===== src/rtl/lin_pkg.sv =====
// -----------------------------------------------------------------------------
// lin_pkg
// Shared LIN definitions used by both the commander header generator and the
// responder header receiver: fixed header symbols, 10-bit symbol field
// positions and the receiver state encoding.
// -----------------------------------------------------------------------------
package lin_pkg;

  localparam int LIN_SYM_W = 10;

  // Fixed header symbols (start bit in [0], stop bit in [9]).
  localparam logic [LIN_SYM_W-1:0] LIN_BRK1 = 10'h000;
  localparam logic [LIN_SYM_W-1:0] LIN_BRK2 = 10'h200;
  localparam logic [LIN_SYM_W-1:0] LIN_SYNC = 10'h2AA;

  // Symbol field indices.
  localparam int SYM_START  = 0;
  localparam int SYM_STOP   = 9;
  localparam int PID_ID_LSB = 1;
  localparam int PID_ID_MSB = 6;
  localparam int PID_P0     = 7;
  localparam int PID_P1     = 8;

  typedef enum logic [1:0] {
    ST_IDLE   = 2'd0,
    ST_BRK    = 2'd1,
    ST_SYNC_W = 2'd2,
    ST_PID_W  = 2'd3
  } lin_rx_state_e;

endpackage : lin_pkg


===== src/rtl/lin_pid_parity.sv =====
// -----------------------------------------------------------------------------
// lin_pid_parity
// Combinational LIN protected-identifier parity. Used by both the header
// generator and the receiver so the two ends agree by construction.
//   id_i     [5:0]  frame ID
//   parity_o [1:0]  {P1, P0}
// -----------------------------------------------------------------------------
module lin_pid_parity (
  input  logic [5:0] id_i,
  output logic [1:0] parity_o
);

  always_comb begin
    parity_o[0] = id_i[0] ^ id_i[1] ^ id_i[2] ^ id_i[4];
    parity_o[1] = ~(id_i[1] ^ id_i[3] ^ id_i[4] ^ id_i[5]);
  end

endmodule : lin_pid_parity


===== src/rtl/lin_header_receiver.sv =====
// -----------------------------------------------------------------------------
// lin_header_receiver
// Responder-side LIN header decoder. Walks BRK1 -> BRK2 -> SYNC -> PID,
// checks the PID framing and parity, and reports the frame ID with a one-cycle
// header_valid strobe or one-cycle error pulses. An inter-symbol gap longer
// than GAP_MAX idle cycles aborts the header.
//   clk, reset    clock, synchronous active-high reset
//   sym_in        received 10-bit symbol, qualified by sym_valid
//   pid_id        last received frame ID (held between headers)
//   pid_parity    last received {P1,P0}
//   header_valid  pulse: header complete without error
//   parity_err    pulse: PID parity mismatch
//   sync_err      pulse: symbol after the break was not SYNC
//   framing_err   pulse: PID start bit != 0 or stop bit != 1
//   timeout_err   pulse: inter-symbol gap exceeded GAP_MAX
//   busy          receiver is inside a header (state != IDLE)
// -----------------------------------------------------------------------------
module lin_header_receiver
  import lin_pkg::*;
#(
  parameter int SYM_W   = 10,
  parameter int GAP_MAX = 4,
  parameter int GAP_CW  = 3
) (
  input  logic             clk,
  input  logic             reset,
  input  logic [SYM_W-1:0] sym_in,
  input  logic             sym_valid,
  output logic [5:0]       pid_id,
  output logic [1:0]       pid_parity,
  output logic             header_valid,
  output logic             parity_err,
  output logic             sync_err,
  output logic             framing_err,
  output logic             timeout_err,
  output logic             busy
);

  localparam logic [GAP_CW-1:0] GAP_LAST = GAP_CW'(GAP_MAX - 1);
  localparam logic [GAP_CW-1:0] GAP_SAT  = {GAP_CW{1'b1}};

  lin_rx_state_e     state_q, state_d;
  logic [GAP_CW-1:0] gap_q, gap_d;
  logic [5:0]        pid_id_q, pid_id_d;
  logic [1:0]        pid_par_q, pid_par_d;
  logic              hv_q, hv_d;
  logic              pe_q, pe_d;
  logic              se_q, se_d;
  logic              fe_q, fe_d;
  logic              te_q, te_d;

  logic [5:0] rx_id;
  logic [1:0] rx_par;
  logic [1:0] exp_par;

  assign rx_id  = sym_in[PID_ID_MSB:PID_ID_LSB];
  assign rx_par = {sym_in[PID_P1], sym_in[PID_P0]};

  lin_pid_parity u_parity (
    .id_i     (rx_id),
    .parity_o (exp_par)
  );

  always_comb begin
    // NOTE: every next-state signal gets a default before the case so that no
    // path leaves one unassigned, which would otherwise infer a latch.
    state_d   = state_q;
    gap_d     = gap_q;
    pid_id_d  = pid_id_q;
    pid_par_d = pid_par_q;
    hv_d      = 1'b0;
    pe_d      = 1'b0;
    se_d      = 1'b0;
    fe_d      = 1'b0;
    te_d      = 1'b0;

    unique case (state_q)
      ST_IDLE: begin
        if (sym_valid && sym_in == LIN_BRK1) state_d = ST_BRK;
      end
      ST_BRK: begin
        if (sym_valid) begin
          if (sym_in == LIN_BRK2)      state_d = ST_SYNC_W;
          else if (sym_in == LIN_BRK1) state_d = ST_BRK;  // extended break
          else                         state_d = ST_IDLE;
        end
      end
      ST_SYNC_W: begin
        if (sym_valid) begin
          if (sym_in == LIN_SYNC) begin
            state_d = ST_PID_W;
          end else begin
            se_d    = 1'b1;
            // A fresh BRK1 here is treated as the start of the next header.
            state_d = (sym_in == LIN_BRK1) ? ST_BRK : ST_IDLE;
          end
        end
      end
      ST_PID_W: begin
        if (sym_valid) begin
          pid_id_d  = rx_id;
          pid_par_d = rx_par;
          fe_d      = sym_in[SYM_START] | ~sym_in[SYM_STOP];
          pe_d      = (rx_par != exp_par);
          hv_d      = (sym_in[SYM_START] == 1'b0) && sym_in[SYM_STOP] &&
                      (rx_par == exp_par);
          state_d   = ST_IDLE;
        end
      end
      default: state_d = ST_IDLE;
    endcase

    // Gap counter: held at zero while idle, cleared by any symbol, otherwise
    // counts idle cycles. The cycle that would bring it to GAP_MAX aborts the
    // header instead; a symbol in that same cycle takes priority.
    if (state_q == ST_IDLE || sym_valid) begin
      gap_d = '0;
    end else if (gap_q == GAP_LAST) begin
      te_d    = 1'b1;
      state_d = ST_IDLE;
      gap_d   = '0;
    end else if (gap_q != GAP_SAT) begin
      gap_d = gap_q + GAP_CW'(1);
    end
  end

  // NOTE: sequential state uses non-blocking assignments so every register
  // samples the pre-edge values of the others.
  always_ff @(posedge clk) begin
    if (reset) begin
      state_q   <= ST_IDLE;
      gap_q     <= '0;
      pid_id_q  <= '0;
      pid_par_q <= '0;
      hv_q      <= 1'b0;
      pe_q      <= 1'b0;
      se_q      <= 1'b0;
      fe_q      <= 1'b0;
      te_q      <= 1'b0;
    end else begin
      state_q   <= state_d;
      gap_q     <= gap_d;
      pid_id_q  <= pid_id_d;
      pid_par_q <= pid_par_d;
      hv_q      <= hv_d;
      pe_q      <= pe_d;
      se_q      <= se_d;
      fe_q      <= fe_d;
      te_q      <= te_d;
    end
  end

  assign pid_id       = pid_id_q;
  assign pid_parity   = pid_par_q;
  assign header_valid = hv_q;
  assign parity_err   = pe_q;
  assign sync_err     = se_q;
  assign framing_err  = fe_q;
  assign timeout_err  = te_q;
  assign busy         = (state_q != ST_IDLE);

endmodule : lin_header_receiver


===== config.mk =====
export PLATFORM = ihp-sg13g2
export DESIGN_NAME = lin_header_receiver
export DESIGN_NICKNAME = d
export VERILOG_FILES = /design/src/rtl/lin_pkg.sv /design/src/rtl/lin_pid_parity.sv /design/src/rtl/lin_header_receiver.sv
export SDC_FILE = /design/constraint.sdc
export NUM_CORES = 1
export LEC_CHECK = 0
export BUFFER_PORTS_ARGS = -buffer_cell sg13g2_buf_2
export CAP_MARGIN = 20
export CORE_AREA = 25 25 88 91
export DETAILED_ROUTE_END_ITERATION = 8
export DIE_AREA = 0 0 113 116
export GPL_ROUTABILITY_DRIVEN = 0
export HOLD_SLACK_MARGIN = 0.1
export PLACE_DENSITY = 0.66
export SYNTH_ARGS = -nofsm -noshare
export SYNTH_HDL_FRONTEND = slang
export SYNTH_HIERARCHICAL = 1
export SYNTH_SLANG_ARGS = --single-unit
export TNS_END_PERCENT = 10

===== constraint.sdc =====
create_clock -name clk -period 0.8 [get_ports clk]
set_input_delay 0.04 -clock clk [delete_from_list [all_inputs] [get_ports clk]]
set_output_delay 0.04 -clock clk [all_outputs]
set_load 0.1 [all_outputs]

==> results of run 1 <==
cells in the final DEF, fill, tap and decap left out, types with 2 or more instances in the layout:
master	synthesis	final
nand3_1	4	4
buf_2	1	34
dfrbpq_2	0	2
buf_4	0	2
and3_1	2	2
xor2_1	4	4
nor2_1	5	5
xnor2_1	3	3
and2_1	4	2
and2_2	0	2
tiehi	1	18
dlygate4sd3_1	0	11
and4_1	3	3
nand2b_1	2	2
a22oi_1	9	9
inv_1	12	14
dfrbpq_1	18	16
nor4_2	1	2
buf_1	0	4
synthesized netlist by cell type (2+ instances only):
cell type	n	area, sq um
a22oi_1	9	97.64
and2_1	4	36.29
and3_1	2	25.40
and4_1	3	43.55
dfrbpq_1	18	881.8
inv_1	12	65.32
nand2_1	2	14.52
nand2b_1	2	18.14
nand3_1	4	36.29
nor2_1	5	36.29
nor4_1	2	21.77
xnor2_1	3	43.55
xor2_1	4	58.06
routing by layer:
metal / share of wire, % / track usage [%] / vias up
Metal1: - / - / 417
Metal5: 0 / 0 / -
Metal4: 2.7 / 0 / 0
Metal2: 62 / 11.04 / 319
Metal3: 35 / 4.927 / 19
per-stage QoR:
| step | total power [W] | util, % | instance area, sq um | setup slack [ps] | setup TNS [ps] |
|---|---|---|---|---|---|
| floorplan | 0.001308 | - | 1660 | -42.74 | -89.88 |
| detailed placement | 0.001361 | 49.00 | 1965 | -39.02 | -155.2 |
| CTS | 0.001736 | 55.61 | 2230 | -6.597 | -10.51 |
| finish | 0.001729 | 56.02 | 2246 | -5.212 | -9.314 |
| global placement | 0.001358 | 49.00 | 1965 | -31.15 | -49.94 |
| global route | 0.001803 | 56.02 | 2246 | -116.5 | -972.6 |
sequential cells by signal, summed over array words and instances (netlist names):
signal and flops:
state_q 2, framing_err 1, parity_err 1, pid_id 6, timeout_err 1, header_valid 1
sync_err 1, pid_parity 2, gap_q 3
power by group:
| group | switching [W] | total (W) | internal, W |
|---|---|---|---|
| combinational | 0.0000806 | 0.000169 | 0.0000887 |
| clock | 0.000199 | 0.000344 | 0.000145 |
| sequential | 0.00000175 | 0.00122 | 0.00121 |
| total | 0.000281 | 0.00173 | 0.00145 |
repair_timing:
action	CTS	global route
setup endpoints to repair	7	16
endpoints found under the hold margin	10	0
gates resized for setup	3	4
pin swaps	6	4
hold buffers	11	0
critical path, delay by kind of cell (launching register included):
kind | cells | cell delay [ps]
compound gates | 1 | 80
flops | 1 | 220
buf+inv | 2 | 120
simple gates | 2 | 280
worst max-delay path by stage:
stage	from	endpoint	slack, ps	cells past startpoint
floorplan	state_q[1]	state_q[1]	-40	3
global placement	sym_in[2]	state_q[0]	-30	5
detailed placement	state_q[1]	pid_id[4]	-40	5
CTS	state_q[1]	pid_id[1]	-7	5
global route	state_q[1]	pid_id[4]	-120	5
finish	state_q[1]	pid_id[1]	-5	5
cell type report:
class                   instances  area [sq um]
tie cells                      18         130.6
repair buffers                 46         517.1
flip-flops and latches         18         885.4
inverters                      12         65.32
clock inverters                 2         10.89
multi-input cells              51         584.2
clock buffers                   6         52.62
fillers                       236          1764
cells by family after synthesis:
kind of cell	synth area share (%)
flip-flops	57.73
AND/OR/NAND/NOR	20.91
buffers and inverters	4.870
XOR/XNOR	6.652
other	0.4752
AO/OA/AOI/OAI	9.362
==> impl_metrics.tcl, run 1 <==
set metrics [dict create \
    dieArea_sq_um 13110 \
    well_tap_count 0 \
    cts_tree "built" \
    violations "setup timing" \
    criticalPathCategory "flop to flop" \
    die_h_um 116 \
    hold_class "input pin to flop" \
    final_layout_size_suffix_gt1_share_pct 30.72 \
    pin_count 27 \
    cts_buffers 5 \
    tightest_slew_ps 225.1 \
    cap_violations 0 \
    hold-worst-slack_ps 107.9 \
    avgSynthCellArea_sq_um 18.41 \
    area_delta_synth_final_pct 47.03 \
    grt_overflow 0 \
    holdPathEnd "gap_q[0]" \
    ys_warn_count 4 \
    route.metal3.wl_um 1170 \
    rsz0062_at_grt "yes" \
    core_area_sq_um 4010 \
    synth.distinct_cells 26 \
    nNetsFinal 165 \
    syn_area_sq_um 1528 \
    drv_fanout 0 \
    fin_worst_skew_ps 5.794 \
    path_clk_slew_ps 60 \
    clockBufferDepth 2 \
    holdCritStartpoint "reset" \
    cts.sinks 18 \
    finalHoldViolCount 0 \
    worstSkewPairLatency_ps 190 \
    die_x_um 113 \
    routedWlPerCell_um 21.59 \
    p_leak_nw 120.5 \
    h-tree-depth 2 \
    drtPass1Iterations 4 \
    outcome "finished, violations left" \
    path_cells "nand3_1 > and2_2 > buf_4 > a22oi_1 > inv_1" \
    r2r_end "pid_id[1]" \
    final_cells 153 \
    p_per_area_nw_per_um2 769.7 \
    synthCells 83 \
    postCtsSetupBuffers 0 \
    critPathMaxFanout 5 \
    ant_nets 0 \
    vias_per_cell 4.935 \
    cpPeakStageDelay_ps 220 \
    grt_antenna_before_repair 0 \
    drc_errors 0 \
    grtUsageTotal_pct 3.836 \
    dp_hpwl_um 2515 \
    ys.flop_type "dfrbpq_1" \
    vias 755 \
    initial_core_util_pct 38.10 \
    finalCritPeriodShare_pct 100.7 \
    metal2_length_um 2044 \
    end_kind "flop" \
    finalSetupViolCount 3 \
    worst_slack_ps -5.212 \
    io_buffers 26 \
    seq_area_frac_synth_pct 57.73 \
    timing.rr.start "state_q[1]" \
    r2r_setup_slack_ps -5 \
    relSlewSlack_pct 91.02 \
    dp_cells 134 \
    grt_pass1_vias 806 \
    critPathArrivalTime_ps 890 \
    root_buffer "buf_2" \
    holdPathStages 4 \
    routed_wl_um 3303 \
    max_freq_mhz 1242 \
    drv_slew 0 \
    crit_required_ps 890 \
    critPathLaunchType "flop" \
    n_antenna_cell 0 \
    rows 17 \
    first_iter_violations 39 \
    metal4_length_um 88 \
    synth_seq_cells 18 \
    grt_max_degree 7 \
    cp_slowest_cell "dfrbpq_2" \
    min_period_ps 805.2 \
    grt_pass1_wl_um 5378 \
    reg2reg_depth 5 \
    peakVddDrop_uv 5024 \
]
(Power assumes the default switching activity.)
==> run 2, diff against run 1 <==
--- a/config.mk
+++ b/config.mk
@@ -7,9 +7,9 @@
 export LEC_CHECK = 0
 export BUFFER_PORTS_ARGS = -buffer_cell sg13g2_buf_2
 export CAP_MARGIN = 20
-export CORE_AREA = 25 25 88 91
+export CORE_AREA = 18 18 81 84
 export DETAILED_ROUTE_END_ITERATION = 8
-export DIE_AREA = 0 0 113 116
+export DIE_AREA = 0 0 99 102
 export GPL_ROUTABILITY_DRIVEN = 0
 export HOLD_SLACK_MARGIN = 0.1
 export PLACE_DENSITY = 0.66
==> constraint.sdc (replaced) <==
create_clock -name clk -period 0.8 [get_ports clk]
set_input_delay 0.16 -clock clk [delete_from_list [all_inputs] [get_ports clk]]
set_output_delay 0.16 -clock clk [all_outputs]
set_load 0.1 [all_outputs]
==> run 2 against run 1 <==
Effect of this change:
- the flow still finishes with violations (setup timing)
- via count shrank 2.9%
- first-iteration DRC count is 13% lower
- setup slack worse by 27 ps
- global-route usage increased by 0.56 points
- clock skew increased by 2.0 ps
- count of clock-buffer cells in the layout did not move
- critical endpoint is now pid_id[4]
- wire length shrank 10%
- combinational power down 10%
- sequential cell count did not move
==> impl_metrics.tcl, run 2 (synthesized netlist as in run 1, its figures left out) <==
set metrics [dict create \
    fin_setup_tns_ps -190.3 \
    die_h_um 102 \
    place_area_sq_um 2058 \
    cts_tree "built" \
    die_x_um 99 \
    tightest_slew_ps 215.3 \
    routed_wl_um 2958 \
    final_layout_size_suffix_gt1_share_pct 29.68 \
    critPathMaxFanout 6 \
    relSlewSlack_pct 91.42 \
    initial_core_util_pct 38.10 \
    grt_max_degree 7 \
    pre_cts_ws_ps -161.7 \
    p_total_w 0.001711 \
    grt_antenna_before_repair 0 \
    cp_slowest_cell "dfrbpq_2" \
    cp_num_buf_inv 2 \
    well_tap_count 0 \
    critical_path_depth 5 \
    worst_slack_ps -32.09 \
    hold_class "input pin to flop" \
    r2r_end "pid_id[4]" \
    peakVddDrop_uv 6076 \
    cap_violations 0 \
    crit_required_ps 880 \
    grt_overflow 0 \
    vias 733 \
    dp_hpwl_um 2469 \
    vias_per_cell 4.729 \
    grtUsageTotal_pct 4.391 \
    violations "setup timing" \
    p_leak_nw 120.3 \
    ant_nets 0 \
    layout.cell_area.non_filler_sq_um 2224 \
    min_period_ps 832.1 \
    io_buffers 26 \
    finalCritPeriodShare_pct 104.0 \
    worstSkewPairLatency_ps 190 \
    finalSetupViolCount 9 \
    cts_buffers 5 \
    cts.sinks 18 \
    h-tree-depth 2 \
    path_clk_slew_ps 60 \
    root_buffer "buf_2" \
    core_area_sq_um 4010 \
    grt_pass1_wl_um 4644 \
    rows 17 \
    holdPathStages 3 \
    drc_errors 0 \
    largest_reg_flops 6 \
    endpoint "pid_id[4]" \
    outcome "finished, violations left" \
    final_cell_mix "buf_2 (25), tiehi (18), buf_1 (17)" \
    nNetsFinal 167 \
    drv_fanout 0 \
    end_kind "flop" \
    finalHoldViolCount 0 \
    routedWlPerCell_um 19.08 \
    p_per_area_nw_per_um2 769.3 \
    fin_worst_skew_ps 7.770 \
    drv_slew 0 \
    path_cells "nand3_1 > and2_2 > buf_8 > a22oi_1 > inv_1" \
    timing.rr.start "state_q[1]" \
    critPathArrivalTime_ps 920 \
    area_delta_synth_final_pct 45.61 \
    reg2reg_depth 5 \
    final_common_cell "buf_2" \
    max_freq_mhz 1202 \
    critical-path-top-delay-family "simple AND/OR/NAND/NOR gates" \
    first_iter_violations 34 \
    r2r_setup_slack_ps -30 \
    drtPass1Iterations 4 \
    clockBufferDepth 2 \
    n_antenna_cell 0 \
    dieArea_sq_um 10100 \
    rsz0062_at_grt "yes" \
    critPathLaunchType "flop" \
    criticalPathCategory "flop to flop" \
    grt_pass1_vias 776 \
    pin_count 27 \
    startpoint "state_q[1]" \
    cpPeakStageDelay_ps 210 \
]
[run 2: final cells by class]
type,count,area [sq um]
fillers,242,1785
flip-flops and latches,18,885.4
multi-input cells,51,587.9
repair buffers,48,491.7
tie cells,18,130.6
inverters,12,65.32
clock buffers,6,52.62
clock inverters,2,10.89
[run 2: metrics by stage]
stage | std cells | hold WS, ps | utilization (%)
CTS | 154 | 113.4 | 53.53
floorplan | 100 | 215.7 | -
global placement | 146 | 276.3 | 51.31
finish | 155 | 169.5 | 55.48
detailed placement | 146 | 294.5 | 51.31
global route | 155 | 139.8 | 55.48
[run 2: what timing repair did]
| action | 4_1_cts | 5_1_grt |
|---|---|---|
| setup buffers | 0 | 0 |
| endpoints found under the setup margin | 12 | 21 |
| hold endpoints to repair | 0 | 1 |
| hold buffers | 0 | 1 |
| pin swaps | 8 | 5 |
| resized for setup | 4 | 11 |
| cloned | 0 | 0 |
[run 2: worst register-to-register path: stages, from the launching register on]
cell      delay [ps]
dfrbpq_2         210
nand3_1          160
and2_2           150
buf_8             80
a22oi_1           80
inv_1             40
[run 2: metal layers]
metal   track usage, %  wire, um
Metal5               0         0
Metal4               0        31
Metal3           6.280      1136
Metal2           11.85      1790
[run 2: how the worst min path moves through the flow]
stage | startpoint | slack [ps] | end
global placement | gap_q[0] | 280 | gap_q[0]
floorplan | reset | 220 | state_q[1]
CTS | reset | 110 | state_q[1]
detailed placement | gap_q[2] | 290 | gap_q[2]
global route | sym_in[2] | 140 | pid_id[1]
finish | sym_in[2] | 170 | pid_id[1]
[run 2: where the power goes]
part | switching, W | internal (W)
logic | 0.0000806 | 0.0000715
clock network | 0.000198 | 0.000146
registers | 0.00000214 | 0.00121
